### src/rtl/fpgen_pkg.sv
// Shared types and widths for the burst pulse engine.
// The channel config struct is fixed-width, so these widths govern the top-level parameters.
package fpgen_pkg;

    localparam int unsigned NUM_TRIGGERS = 2;
    localparam int unsigned COARSE_W     = 5;
    localparam int unsigned FINE_W       = 12;
    localparam int unsigned LENGTH_W     = 16;
    localparam int unsigned BURST_W      = 8;
    localparam int unsigned TRIG_SEL_W   = (NUM_TRIGGERS > 1) ? $clog2(NUM_TRIGGERS) : 1;
    // Phase counter must hold a full length+1 period as well as any coarse delay.
    localparam int unsigned CNT_W        = (LENGTH_W + 1 > COARSE_W) ? LENGTH_W + 1 : COARSE_W;
    localparam int unsigned REM_W        = 16;

    typedef struct packed {
        logic [FINE_W-1:0]     fine;
        logic                  pol;
        logic [COARSE_W-1:0]   coarse;
        logic [LENGTH_W-1:0]   length;
        logic [BURST_W-1:0]    period;
        logic [BURST_W-1:0]    burst;
        logic                  cont;
        logic [TRIG_SEL_W-1:0] trig_sel;
    } fpgen_ch_cfg_t;

    typedef enum logic [1:0] {
        StIdle,
        StDelay,
        StPulse,
        StGap
    } fpgen_state_t;

    // Pulse start spacing: never closer than length+1, so a gap cycle always separates pulses.
    function automatic logic [CNT_W-1:0] eff_period(input logic [BURST_W-1:0]  period,
                                                    input logic [LENGTH_W-1:0] length);
        logic [CNT_W-1:0] p;
        logic [CNT_W-1:0] l1;
        p  = CNT_W'(period);
        l1 = CNT_W'(length) + CNT_W'(1);
        return (p > l1) ? p : l1;
    endfunction

endpackage

### src/rtl/fpgen_channel.sv
// One pulse channel: shadowed config, IDLE/DELAY/PULSE/GAP sequencer, registered outputs.
// Outputs are registered from next-state so they line up with the state they describe.
module fpgen_channel
    import fpgen_pkg::*;
(
    input  logic              clk_i,
    input  logic              rst_i,
    input  logic              start_i,
    input  logic              abort_i,
    input  fpgen_ch_cfg_t     cfg_i,
    output logic              pulse_o,
    output logic [FINE_W-1:0] fine_o,
    output logic              fine_valid_o,
    output logic              ready_o
);

    fpgen_state_t      state_q, state_d;
    logic [CNT_W-1:0]  cnt_q, cnt_d;
    logic [REM_W-1:0]  rem_q, rem_d;
    logic [FINE_W-1:0] sh_fine_q, sh_fine_d;
    logic              sh_pol_q, sh_pol_d;
    logic              sh_len_zero_q, sh_len_zero_d;
    logic              sh_cont_q, sh_cont_d;
    logic [CNT_W-1:0]  sh_plen_q, sh_plen_d;
    logic [CNT_W-1:0]  sh_gap_q, sh_gap_d;
    logic              pulse_q, pulse_d;
    logic              fv_q, fv_d;
    logic              ready_q, ready_d;
    logic [FINE_W-1:0] fine_q, fine_d;
    logic [CNT_W-1:0]  cfg_plen;
    logic [CNT_W-1:0]  cfg_gap;
    logic              unused_trig_sel;

    // Trigger selection is resolved by the top; the channel only sees start_i.
    assign unused_trig_sel = ^cfg_i.trig_sel;

    // A zero-length pulse still occupies one PULSE cycle, just without an active level.
    assign cfg_plen = (cfg_i.length == '0) ? CNT_W'(1) : CNT_W'(cfg_i.length);
    assign cfg_gap  = eff_period(cfg_i.period, cfg_i.length) - cfg_plen;

    always_comb begin
        state_d       = state_q;
        cnt_d         = cnt_q;
        rem_d         = rem_q;
        sh_fine_d     = sh_fine_q;
        sh_pol_d      = sh_pol_q;
        sh_len_zero_d = sh_len_zero_q;
        sh_cont_d     = sh_cont_q;
        sh_plen_d     = sh_plen_q;
        sh_gap_d      = sh_gap_q;

        case (state_q)
            StIdle: begin
                if (start_i) begin
                    sh_fine_d     = cfg_i.fine;
                    sh_pol_d      = cfg_i.pol;
                    sh_len_zero_d = (cfg_i.length == '0);
                    sh_cont_d     = cfg_i.cont;
                    sh_plen_d     = cfg_plen;
                    sh_gap_d      = cfg_gap;
                    rem_d         = (cfg_i.burst > BURST_W'(1)) ? REM_W'(cfg_i.burst)
                                                                : REM_W'(1);
                    if (cfg_i.coarse != '0) begin
                        state_d = StDelay;
                        cnt_d   = CNT_W'(cfg_i.coarse) - CNT_W'(1);
                    end else begin
                        state_d = StPulse;
                        cnt_d   = cfg_plen - CNT_W'(1);
                    end
                end
            end
            StDelay, StGap: begin
                if (cnt_q == '0) begin
                    state_d = StPulse;
                    cnt_d   = sh_plen_q - CNT_W'(1);
                end else begin
                    cnt_d = cnt_q - CNT_W'(1);
                end
            end
            StPulse: begin
                if (cnt_q != '0) begin
                    cnt_d = cnt_q - CNT_W'(1);
                end else if (!sh_cont_q && rem_q <= REM_W'(1)) begin
                    state_d = StIdle;
                end else begin
                    if (!sh_cont_q) begin
                        rem_d = rem_q - REM_W'(1);
                    end
                    if (sh_gap_q == '0) begin
                        state_d = StPulse;
                        cnt_d   = sh_plen_q - CNT_W'(1);
                    end else begin
                        state_d = StGap;
                        cnt_d   = sh_gap_q - CNT_W'(1);
                    end
                end
            end
            default: state_d = StIdle;
        endcase

        if (abort_i) begin
            state_d = StIdle;
        end

        // In IDLE the live polarity applies; while running, the shadowed one.
        if (state_d == StIdle) begin
            pulse_d = cfg_i.pol;
        end else if (state_d == StPulse && !sh_len_zero_d) begin
            pulse_d = ~sh_pol_d;
        end else begin
            pulse_d = sh_pol_d;
        end

        fv_d    = (state_d == StPulse) && (state_q != StPulse) && !sh_len_zero_d;
        fine_d  = fv_d ? sh_fine_d : fine_q;
        ready_d = (state_d == StIdle);
    end

    always_ff @(posedge clk_i) begin
        if (rst_i) begin
            state_q       <= StIdle;
            cnt_q         <= '0;
            rem_q         <= '0;
            sh_fine_q     <= '0;
            sh_pol_q      <= 1'b0;
            sh_len_zero_q <= 1'b0;
            sh_cont_q     <= 1'b0;
            sh_plen_q     <= '0;
            sh_gap_q      <= '0;
            pulse_q       <= 1'b0;
            fv_q          <= 1'b0;
            ready_q       <= 1'b1;
            fine_q        <= '0;
        end else begin
            state_q       <= state_d;
            cnt_q         <= cnt_d;
            rem_q         <= rem_d;
            sh_fine_q     <= sh_fine_d;
            sh_pol_q      <= sh_pol_d;
            sh_len_zero_q <= sh_len_zero_d;
            sh_cont_q     <= sh_cont_d;
            sh_plen_q     <= sh_plen_d;
            sh_gap_q      <= sh_gap_d;
            pulse_q       <= pulse_d;
            fv_q          <= fv_d;
            ready_q       <= ready_d;
            fine_q        <= fine_d;
        end
    end

    assign pulse_o      = pulse_q;
    assign fine_o       = fine_q;
    assign fine_valid_o = fv_q;
    assign ready_o      = ready_q;

endmodule

### src/rtl/fpgen_burst_channels.sv
// N-channel coarse-timing burst pulse engine: per-channel trigger select, sequencer and
// sticky overrun flag.
module fpgen_burst_channels
    import fpgen_pkg::*;
#(
    parameter int unsigned G_NUM_CHANNELS = 6,
    parameter int unsigned G_NUM_TRIGGERS = 2,
    parameter int unsigned G_COARSE_W     = 5,
    parameter int unsigned G_FINE_W       = 12,
    parameter int unsigned G_LENGTH_W     = 16,
    parameter int unsigned G_BURST_W      = 8
) (
    input  logic                                     clk_i,
    input  logic                                     rst_i,
    input  logic [G_NUM_TRIGGERS-1:0]                trig_i,
    input  logic [G_NUM_CHANNELS-1:0]                force_i,
    input  logic [G_NUM_CHANNELS-1:0]                abort_i,
    input  fpgen_ch_cfg_t [G_NUM_CHANNELS-1:0]       cfg_i,
    output logic [G_NUM_CHANNELS-1:0]                pulse_o,
    output logic [G_NUM_CHANNELS-1:0][G_FINE_W-1:0]  fine_o,
    output logic [G_NUM_CHANNELS-1:0]                fine_valid_o,
    output logic [G_NUM_CHANNELS-1:0]                ready_o,
    output logic [G_NUM_CHANNELS-1:0]                overrun_o
);

    // The config struct has fixed field widths; the parameters must agree with them.
    if (G_COARSE_W != COARSE_W || G_FINE_W != FINE_W || G_LENGTH_W != LENGTH_W ||
        G_BURST_W != BURST_W || G_NUM_TRIGGERS != NUM_TRIGGERS ||
        G_NUM_CHANNELS < 1 || G_NUM_CHANNELS > 16) begin : g_param_check
        $error("fpgen_burst_channels: parameters disagree with fpgen_pkg widths");
    end

    logic [G_NUM_CHANNELS-1:0] start;
    logic [G_NUM_CHANNELS-1:0] overrun_q, overrun_d;

    for (genvar c = 0; c < G_NUM_CHANNELS; c++) begin : g_ch
        assign start[c] = trig_i[cfg_i[c].trig_sel] | force_i[c];

        fpgen_channel u_channel (
            .clk_i        (clk_i),
            .rst_i        (rst_i),
            .start_i      (start[c]),
            .abort_i      (abort_i[c]),
            .cfg_i        (cfg_i[c]),
            .pulse_o      (pulse_o[c]),
            .fine_o       (fine_o[c]),
            .fine_valid_o (fine_valid_o[c]),
            .ready_o      (ready_o[c])
        );
    end

    // Abort clears outright; a start while busy sets, and beats the clear from force.
    always_comb begin
        overrun_d = overrun_q;
        for (int c = 0; c < G_NUM_CHANNELS; c++) begin
            if (abort_i[c]) begin
                overrun_d[c] = 1'b0;
            end else if (start[c] && !ready_o[c]) begin
                overrun_d[c] = 1'b1;
            end else if (force_i[c]) begin
                overrun_d[c] = 1'b0;
            end
        end
    end

    always_ff @(posedge clk_i) begin
        if (rst_i) begin
            overrun_q <= '0;
        end else begin
            overrun_q <= overrun_d;
        end
    end

    assign overrun_o = overrun_q;

endmodule

### config.mk
export PLATFORM = ihp-sg13g2
export DESIGN_NAME = fpgen_burst_channels
export DESIGN_NICKNAME = d
export VERILOG_FILES = /design/src/rtl/fpgen_pkg.sv /design/src/rtl/fpgen_channel.sv /design/src/rtl/fpgen_burst_channels.sv
export SDC_FILE = /design/constraint.sdc
export NUM_CORES = 2
export LEC_CHECK = 0
export ABC_AREA = 1
export BUFFER_PORTS_ARGS = -buffer_cell sg13g2_buf_2
export CAP_MARGIN = 20
export CORE_AREA = 24 24 461 355
export CTS_CLUSTER_SIZE = 6
export DETAILED_ROUTE_END_ITERATION = 10
export DIE_AREA = 0 0 485 379
export SYNTH_ARGS = -nofsm -noshare
export SYNTH_HDL_FRONTEND = slang
export SYNTH_SLANG_ARGS = --single-unit
### constraint.sdc
create_clock -name clk_i -period 3.4 [get_ports clk_i]
set_input_delay 0.17 -clock clk_i [delete_from_list [all_inputs] [get_ports clk_i]]
set_output_delay 0.17 -clock clk_i [all_outputs]
set_load 0.005 [all_outputs]
# ---- Word level (Yosys, flattened, before mapping)
# Index checks and enable logic that the tools add are counted.
dict set report word_totals {
  ff_bits 600
  word_cells 570
}
dict set report op_classes {
  n_addsub 48
  magnitude_cmp 24
  n_eq_ne 60
  n_mux 210
  bitwise_logic 12
  reduce_logical 132
}
# operator count
set ops {}
lappend ops {{17-bit two-way mux} 42}
lappend ops {{16-bit two-way mux} 30}
lappend ops {{17-bit by 1-bit subtractor with 17-bit output, second input constant} 24}
lappend ops {{17-bit case mux with 3 select lines} 6}
lappend ops {{17-bit logical NOT} 12}
lappend ops {{16-bit case mux with 2 select lines} 6}
lappend ops {{12-bit two-way mux} 12}
lappend ops {{16-bit by 1-bit adder with 17-bit output, second input constant} 6}
lappend ops {{8-bit by 17-bit greater-than comparator with 1-bit output} 6}
lappend ops {{17-bit nonzero test} 6}
lappend ops {{17-bit subtractor} 6}
lappend ops {{16-bit by 1-bit <= comparator with 1-bit output, second input constant} 6}
lappend ops {{16-bit logical NOT} 6}
lappend ops {{16-bit by 1-bit subtractor with 16-bit output, second input constant} 6}
lappend ops {{2-bit two-way mux} 36}
lappend ops {{1-bit two-way mux} 66}
lappend ops {{8-bit by 1-bit greater-than comparator with 1-bit output, second input constant} 6}
lappend ops {{8-bit two-way mux} 6}
lappend ops {{2-bit inequality test, second input constant} 24}
lappend ops {{2-bit equality test, second input constant} 18}
lappend ops {{2-bit case mux with 3 select lines} 6}
lappend ops {{5-bit by 1-bit subtractor with 6-bit output, second input constant} 6}
lappend ops {{1-bit logical AND} 30}
lappend ops {{5-bit AND reduction} 6}
lappend ops {{other kinds (12)} 108}

# ---- Logic depth before layout (Yosys ltp)
dict set report logic_depth {
  ltp_word 10
  depth_mapped 33
}

# ---- Cells and area by module
# Synthesis repeated with hierarchy kept, for this count alone.
dict set report hier_totals {
  hier_cells 4943
  area_unflattened_um2 65388.4
}
# mod instances cells_each area_per_inst_um2
set modules_own_cells {}
lappend modules_own_cells {{fpgen_channel at g_ch[0].u_channel ...} 5 812 10760.8}
lappend modules_own_cells {{fpgen_channel at g_ch[5].u_channel} 1 815 10799.0}
lappend modules_own_cells {fpgen_burst_channels 1 68 785.6}

# ---- Worst setup path after synthesis
# OpenSTA, ideal clock, no wires.
dict set report synth_timing {
  path_type {register -> register}
  from {register g_ch[4].u_channel.rem_q[1]}
  to {register g_ch[4].u_channel.fine_q[10]}
  setup_time_ns 0.122
  arrival_ns 2.372
  path_slack_ns 0.906
  stages_incl_launch_ff 33
  path_buffers 4
  cell_sequence {dfrbpq_1 buf_8 nor2_1 inv_1 nor2_1 inv_2 nor2_1 inv_2 nor2_1 inv_4 nor2_1 inv_1 nor2_1 inv_4 nor2_2 inv_2 nor2_1 nand3_1 buf_4 nor2_2 inv_4 nor2_1 nand2b_1 a21oi_2 o21ai_1 nand2b_1 nor2_2 nand2_2 buf_8 buf_8 nor2_2 a21oi_1 nor2_1}
}
dict set report synth_via {
  elab_chain_cells 9
}
# element line_no
set synth_lines {}
lappend synth_lines {{start, declared} fpgen_channel.sv:19} ;# logic [REM_W-1:0] rem_q, rem_d;
lappend synth_lines {{start signal, assigned} fpgen_channel.sv:137} ;# rem_q <= rem_d;
lappend synth_lines {{16-bit by 1-bit <= comparator with 1-bit output} fpgen_channel.sv:83} ;# end else if (!sh_cont_q && rem_q <= REM_W'(1)) begin
lappend synth_lines {{1-bit logical AND} fpgen_channel.sv:83}
lappend synth_lines {{2-bit two-way mux} fpgen_channel.sv:83}
lappend synth_lines {{2-bit two-way mux} fpgen_channel.sv:81} ;# if (cnt_q != '0) begin
lappend synth_lines {{2-bit case mux with 3 select lines} fpgen_channel.sv:52} ;# case (state_q)
lappend synth_lines {{2-bit two-way mux} fpgen_channel.sv:101} ;# if (abort_i) begin
lappend synth_lines {{2-bit equality test} fpgen_channel.sv:114} ;# fv_d = (state_d == StPulse) && (state_q != StPulse) && !sh_len_zero_d;
lappend synth_lines {{1-bit logical AND (2 in a row)} fpgen_channel.sv:114}
lappend synth_lines {{end signal, assigned} fpgen_channel.sv:147} ;# fine_q <= fine_d;
lappend synth_lines {{end, declared} fpgen_channel.sv:29} ;# logic [FINE_W-1:0] fine_q, fine_d;
# Every way passes these cells.
# A chain may end at the register's enable or synchronous reset.

# ---- Worst setup path in the final report
dict set report layout_timing {
  from {register g_ch[3].u_channel.cnt_q[0]}
  to {register g_ch[3].u_channel.fine_q[11]}
}
dict set report layout_via {
  elab_chain_cells 7
}
# element line_no
set layout_lines {}
lappend layout_lines {{start, declared} fpgen_channel.sv:18} ;# logic [CNT_W-1:0] cnt_q, cnt_d;
lappend layout_lines {{start signal, assigned} fpgen_channel.sv:136} ;# cnt_q <= cnt_d;
lappend layout_lines {{17-bit nonzero test or 17-bit logical NOT (tied branches)} {fpgen_channel.sv:81, fpgen_channel.sv:73}}
lappend layout_lines {{2-bit two-way mux, on equally long branches} {fpgen_channel.sv:81, fpgen_channel.sv:73}}
lappend layout_lines {{2-bit case mux with 3 select lines *} fpgen_channel.sv:52}
lappend layout_lines {{2-bit two-way mux *} fpgen_channel.sv:101}
lappend layout_lines {{2-bit equality test *} fpgen_channel.sv:114}
lappend layout_lines {{1-bit logical AND * (2 in a row)} fpgen_channel.sv:114}
lappend layout_lines {{end signal, assigned} fpgen_channel.sv:147}
lappend layout_lines {{end, declared} fpgen_channel.sv:29}
# Every way passes the cells marked *; elsewhere a longest branch is shown, timed or not.

==> flow_summary.json <==
{
  "run_status": "complete, but fails checks",
  "failed_checks": "max-fanout violations",
  "leading_cell_type_in_the_layout_fill_and_taps_excluded": "nor2_1",
  "start_kind": "flop",
  "synth_flop_cell": "dfrbpq_1",
  "vdd_drop_max_v": 0.0269,
  "detailedRoute.firstIterationViolations": 1517,
  "vias_per_cell": 5.56,
  "n_fill_cell": 8127,
  "drt-pass1-iter-count": 5,
  "maximum_count_of_clock_buffers_along_a_single_path": 3,
  "most_frequent_cells_in_the_layout": "nor2_1 (695), o21ai_1 (628), nand2_1 (558), dfrbpq_1 (540), tiehi (540)",
  "slew-limit-headroom_pct": 75.1,
  "power.density_cell_area_nw_per_um2": 244,
  "wl_metal2_um": 70100,
  "routed_wire_length_per_instance_um": 24.4,
  "numCtsBuffers": 107,
  "ant_nets": 0,
  "cts_max_level": 4,
  "syn_inst": 4915,
  "well_tap_count": 0,
  "period_share_pct": 89.6,
  "first_global_vias": 34333,
  "die-height_um": 379,
  "ys_seq_area_share_pct": 41.3,
  "cts_num_sinks": 540,
  "startpoint": "g_ch[3].u_channel.cnt_q[0]",
  "die_area_sq_um": 184000,
  "min_path_cells": 4,
  "report.final.hold_viol_count": 0,
  "setup.reg_to_reg.worst_slack_ps": 350,
  "tightest_slew_ps": 625,
  "maximum_number_of_pins_on_one_net_before_global_route_repair": 17,
  "cts_root_buffer": "buf_16",
  "setup.worst_path.end_class": "flop",
  "buffer_ports.inserted": 423,
  "yosysWarningCount": 1,
  "syn_area_per_cell_sq_um": 13.0,
  "hpwl_um": 117000,
  "coreArea_sq_um": 142000,
  "finish.cell_count_without_fillers": 5992,
  "antenna_violations_before_repair": 1,
  "r2r-start": "g_ch[3].u_channel.cnt_q[0]",
  "cts_tree": "done",
  "drc_errors": 0,
  "cap_viol_max_count": 0,
  "fin_total_pwr_uw": 18900,
  "grt_setup_unrepaired": "false",
  "max_clock_freq_mhz": 328,
  "cts_post_setup_buffers_inserted": 0,
  "layout_min_cycle_time_ps": 3050,
  "floorplan.initialDensity_pct": 45.1,
  "layout.cell_area.non_filler_sq_um": 77700,
  "setup_viol": 0,
  "routed_wl_um": 146000,
  "diodes": 0,
  "cp_data_required_time_ps": 3620,
  "yosys.cell_types.count": 37,
  "io-pin-count": 424,
  "synth-seq-cells": 540,
  "detailed_route_via_count": 33304,
  "gp_congestion": 0.550,
  "fanout_violations": 1,
  "placed_cell_area_sq_um": 70100,
  "min_delay_worst_endpoint": "g_ch[4].u_channel.sh_fine_q[3]",
  "die_x_um": 485,
  "gr-total-overflow": 0,
  "total_global_route_track_usage_pct": 10.0,
  "syn-cell-area_sq_um": 64100,
  "detailroute.wirelength.metal3_um": 72900,
  "grt_first_pass_wirelength_um": 223000,
  "finClkSkew_ps": 18.9,
  "timing.hold.worst.start": "cfg_i[251]",
  "crit-reg2reg-capture": "g_ch[3].u_channel.fine_o[11]",
  "final_max_slew_viol_count": 0,
  "setup_tns_after_final_layout_ps": 0,
  "data_arrival_at_the_endpoint_of_the_critical_path_ps": 3270,
  "worstSetupPathType": "reg -> reg",
  "std_cell_rows": 86,
  "worstPathMaxFanout": 8,
  "reg2regPathDepth": 25,
  "placedCellCount": 5727,
  "power.static_leakage_uw": 4.44,
  "dr_wl_metal4_um": 2970,
  "finish.net_count": 6316,
  "clk_latency_ps": 360,
  "area_added_between_synthesis_and_finish_pct": 21.2,
  "drive_gt1_share_pct": 11.4,
  "min-delay-path-class": "in -> reg",
  "clkSlewWorstSetupHoldPaths_ps": 20
}
[critical path: stages, from the launching register on]
cell and delay [ps]:
dfrbpq_1 210, nor2_2 90, nand2_2 70, nor2_2 90, nand2b_2 70, nor2_2 100
nand2b_2 80, nor2_2 110, nand2b_2 80, nor2_2 90, nand2b_2 70, nor2_2 90
nand2_2 70, nor2_2 80, nand3b_1 160, nor2_2 210, inv_1 160, nor2_2 130
a21oi_1 50, a21o_1 140, nor3_1 140, nand2_1 240, buf_1 190, nor2_1 80
a21oi_1 50, nor2_1 70
[state kept, by name, indices dropped and copies added (netlist names)]
| signal | cells |
|---|---|
| g_ch.u_channel.rem_q | 96 |
| g_ch.u_channel.pulse_o | 6 |
| overrun_o | 6 |
| g_ch.u_channel.fine_valid_o | 6 |
| g_ch.u_channel.sh_gap_q | 48 |
| g_ch.u_channel.sh_cont_q | 6 |
| g_ch.u_channel.sh_plen_q | 96 |
| g_ch.u_channel.sh_fine_q | 72 |
| g_ch.u_channel.state_q | 12 |
| g_ch.u_channel.sh_pol_q | 6 |
| g_ch.u_channel.fine_o | 72 |
| g_ch.u_channel.ready_o | 6 |
| g_ch.u_channel.sh_len_zero_q | 6 |
| g_ch.u_channel.cnt_q | 102 |
[stage by stage]
step	setup slack [ps]	util [%]	hold slack, ps
floorplan	906	-	229
global placement	553	49.4	285
detailed placement	411	49.4	279
CTS	371	54.4	0.238
global route	10.5	54.7	2.33
finish	354	54.7	76.4
[cell families after synthesis]
logic type	Yosys count	share of synthesized area, %
other cells	1	0.0113
xor+xnor	220	4.98
buf+inv	940	10.2
simple gates	1941	24.8
flops	540	41.3
compound gates	1273	18.7
[how the worst max path moves through the flow]
stage / endpoint / cells after the start
after CTS: g_ch[3].u_channel.fine_o[11] / 25
after global routing: g_ch[0].u_channel.fine_o[5] / 23
after floorplan: g_ch[4].u_channel.fine_o[10] / 32
after global placement: g_ch[4].u_channel.fine_o[11] / 29
after detailed placement: g_ch[3].u_channel.fine_o[0] / 25
final: g_ch[3].u_channel.fine_o[11] / 25
[metal layers]
| metal | global-route usage, % | vias to the layer above | part of all wire [%] |
|---|---|---|---|
| Metal5 | 0 | - | 0.033 |
| Metal4 | 0.0840 | 4 | 2.0 |
| Metal3 | 18.7 | 488 | 50 |
| Metal2 | 21.6 | 14873 | 48 |
| Metal1 | - | 17939 | - |
[Yosys cell counts (28+ instances only)]
| master | instances | area share [%] |
|---|---|---|
| a21oi_1 | 525 | 7.4 |
| a221oi_1 | 43 | 0.97 |
| a22oi_1 | 57 | 0.96 |
| buf_1 | 313 | 3.5 |
| buf_2 | 28 | 0.40 |
| buf_4 | 29 | 0.66 |
| dfrbpq_1 | 540 | 41 |
| inv_1 | 532 | 4.5 |
| nand2_1 | 559 | 6.3 |
| nand2b_1 | 146 | 2.1 |
| nand3_1 | 146 | 2.1 |
| nor2_1 | 695 | 7.9 |
| nor2_2 | 63 | 1.1 |
| nor2b_1 | 47 | 0.67 |
| nor3_1 | 111 | 1.6 |
| nor4_1 | 45 | 0.76 |
| o21ai_1 | 628 | 8.9 |
| xnor2_1 | 173 | 3.9 |
| xor2_1 | 47 | 1.1 |
[timing repair]
action / 4_1_cts / 5_1_grt
gates resized for setup: 0 / 1
hold buffers: 122 / 30
endpoints found under the hold margin: 122 / 30
setup endpoints to repair: 0 / 5
[final cells by class]
| type | instances | area (sq um) | share of cell area, % |
|---|---|---|---|
| tie cells | 540 | 3920 | 5.04 |
| repair buffers | 817 | 8090 | 10.4 |
| multi-input cells | 3434 | 31100 | 40.0 |
| flip-flops and latches | 540 | 26500 | 34.1 |
| inverters | 548 | 3030 | 3.90 |
| clock buffers | 113 | 5130 | 6.60 |
[report_power, final]
part | internal [uW] | switching (uW)
logic | 948 | 1520
registers | 9190 | 232
clock network | 4810 | 2220
Power figures use the tool's default switching activity.
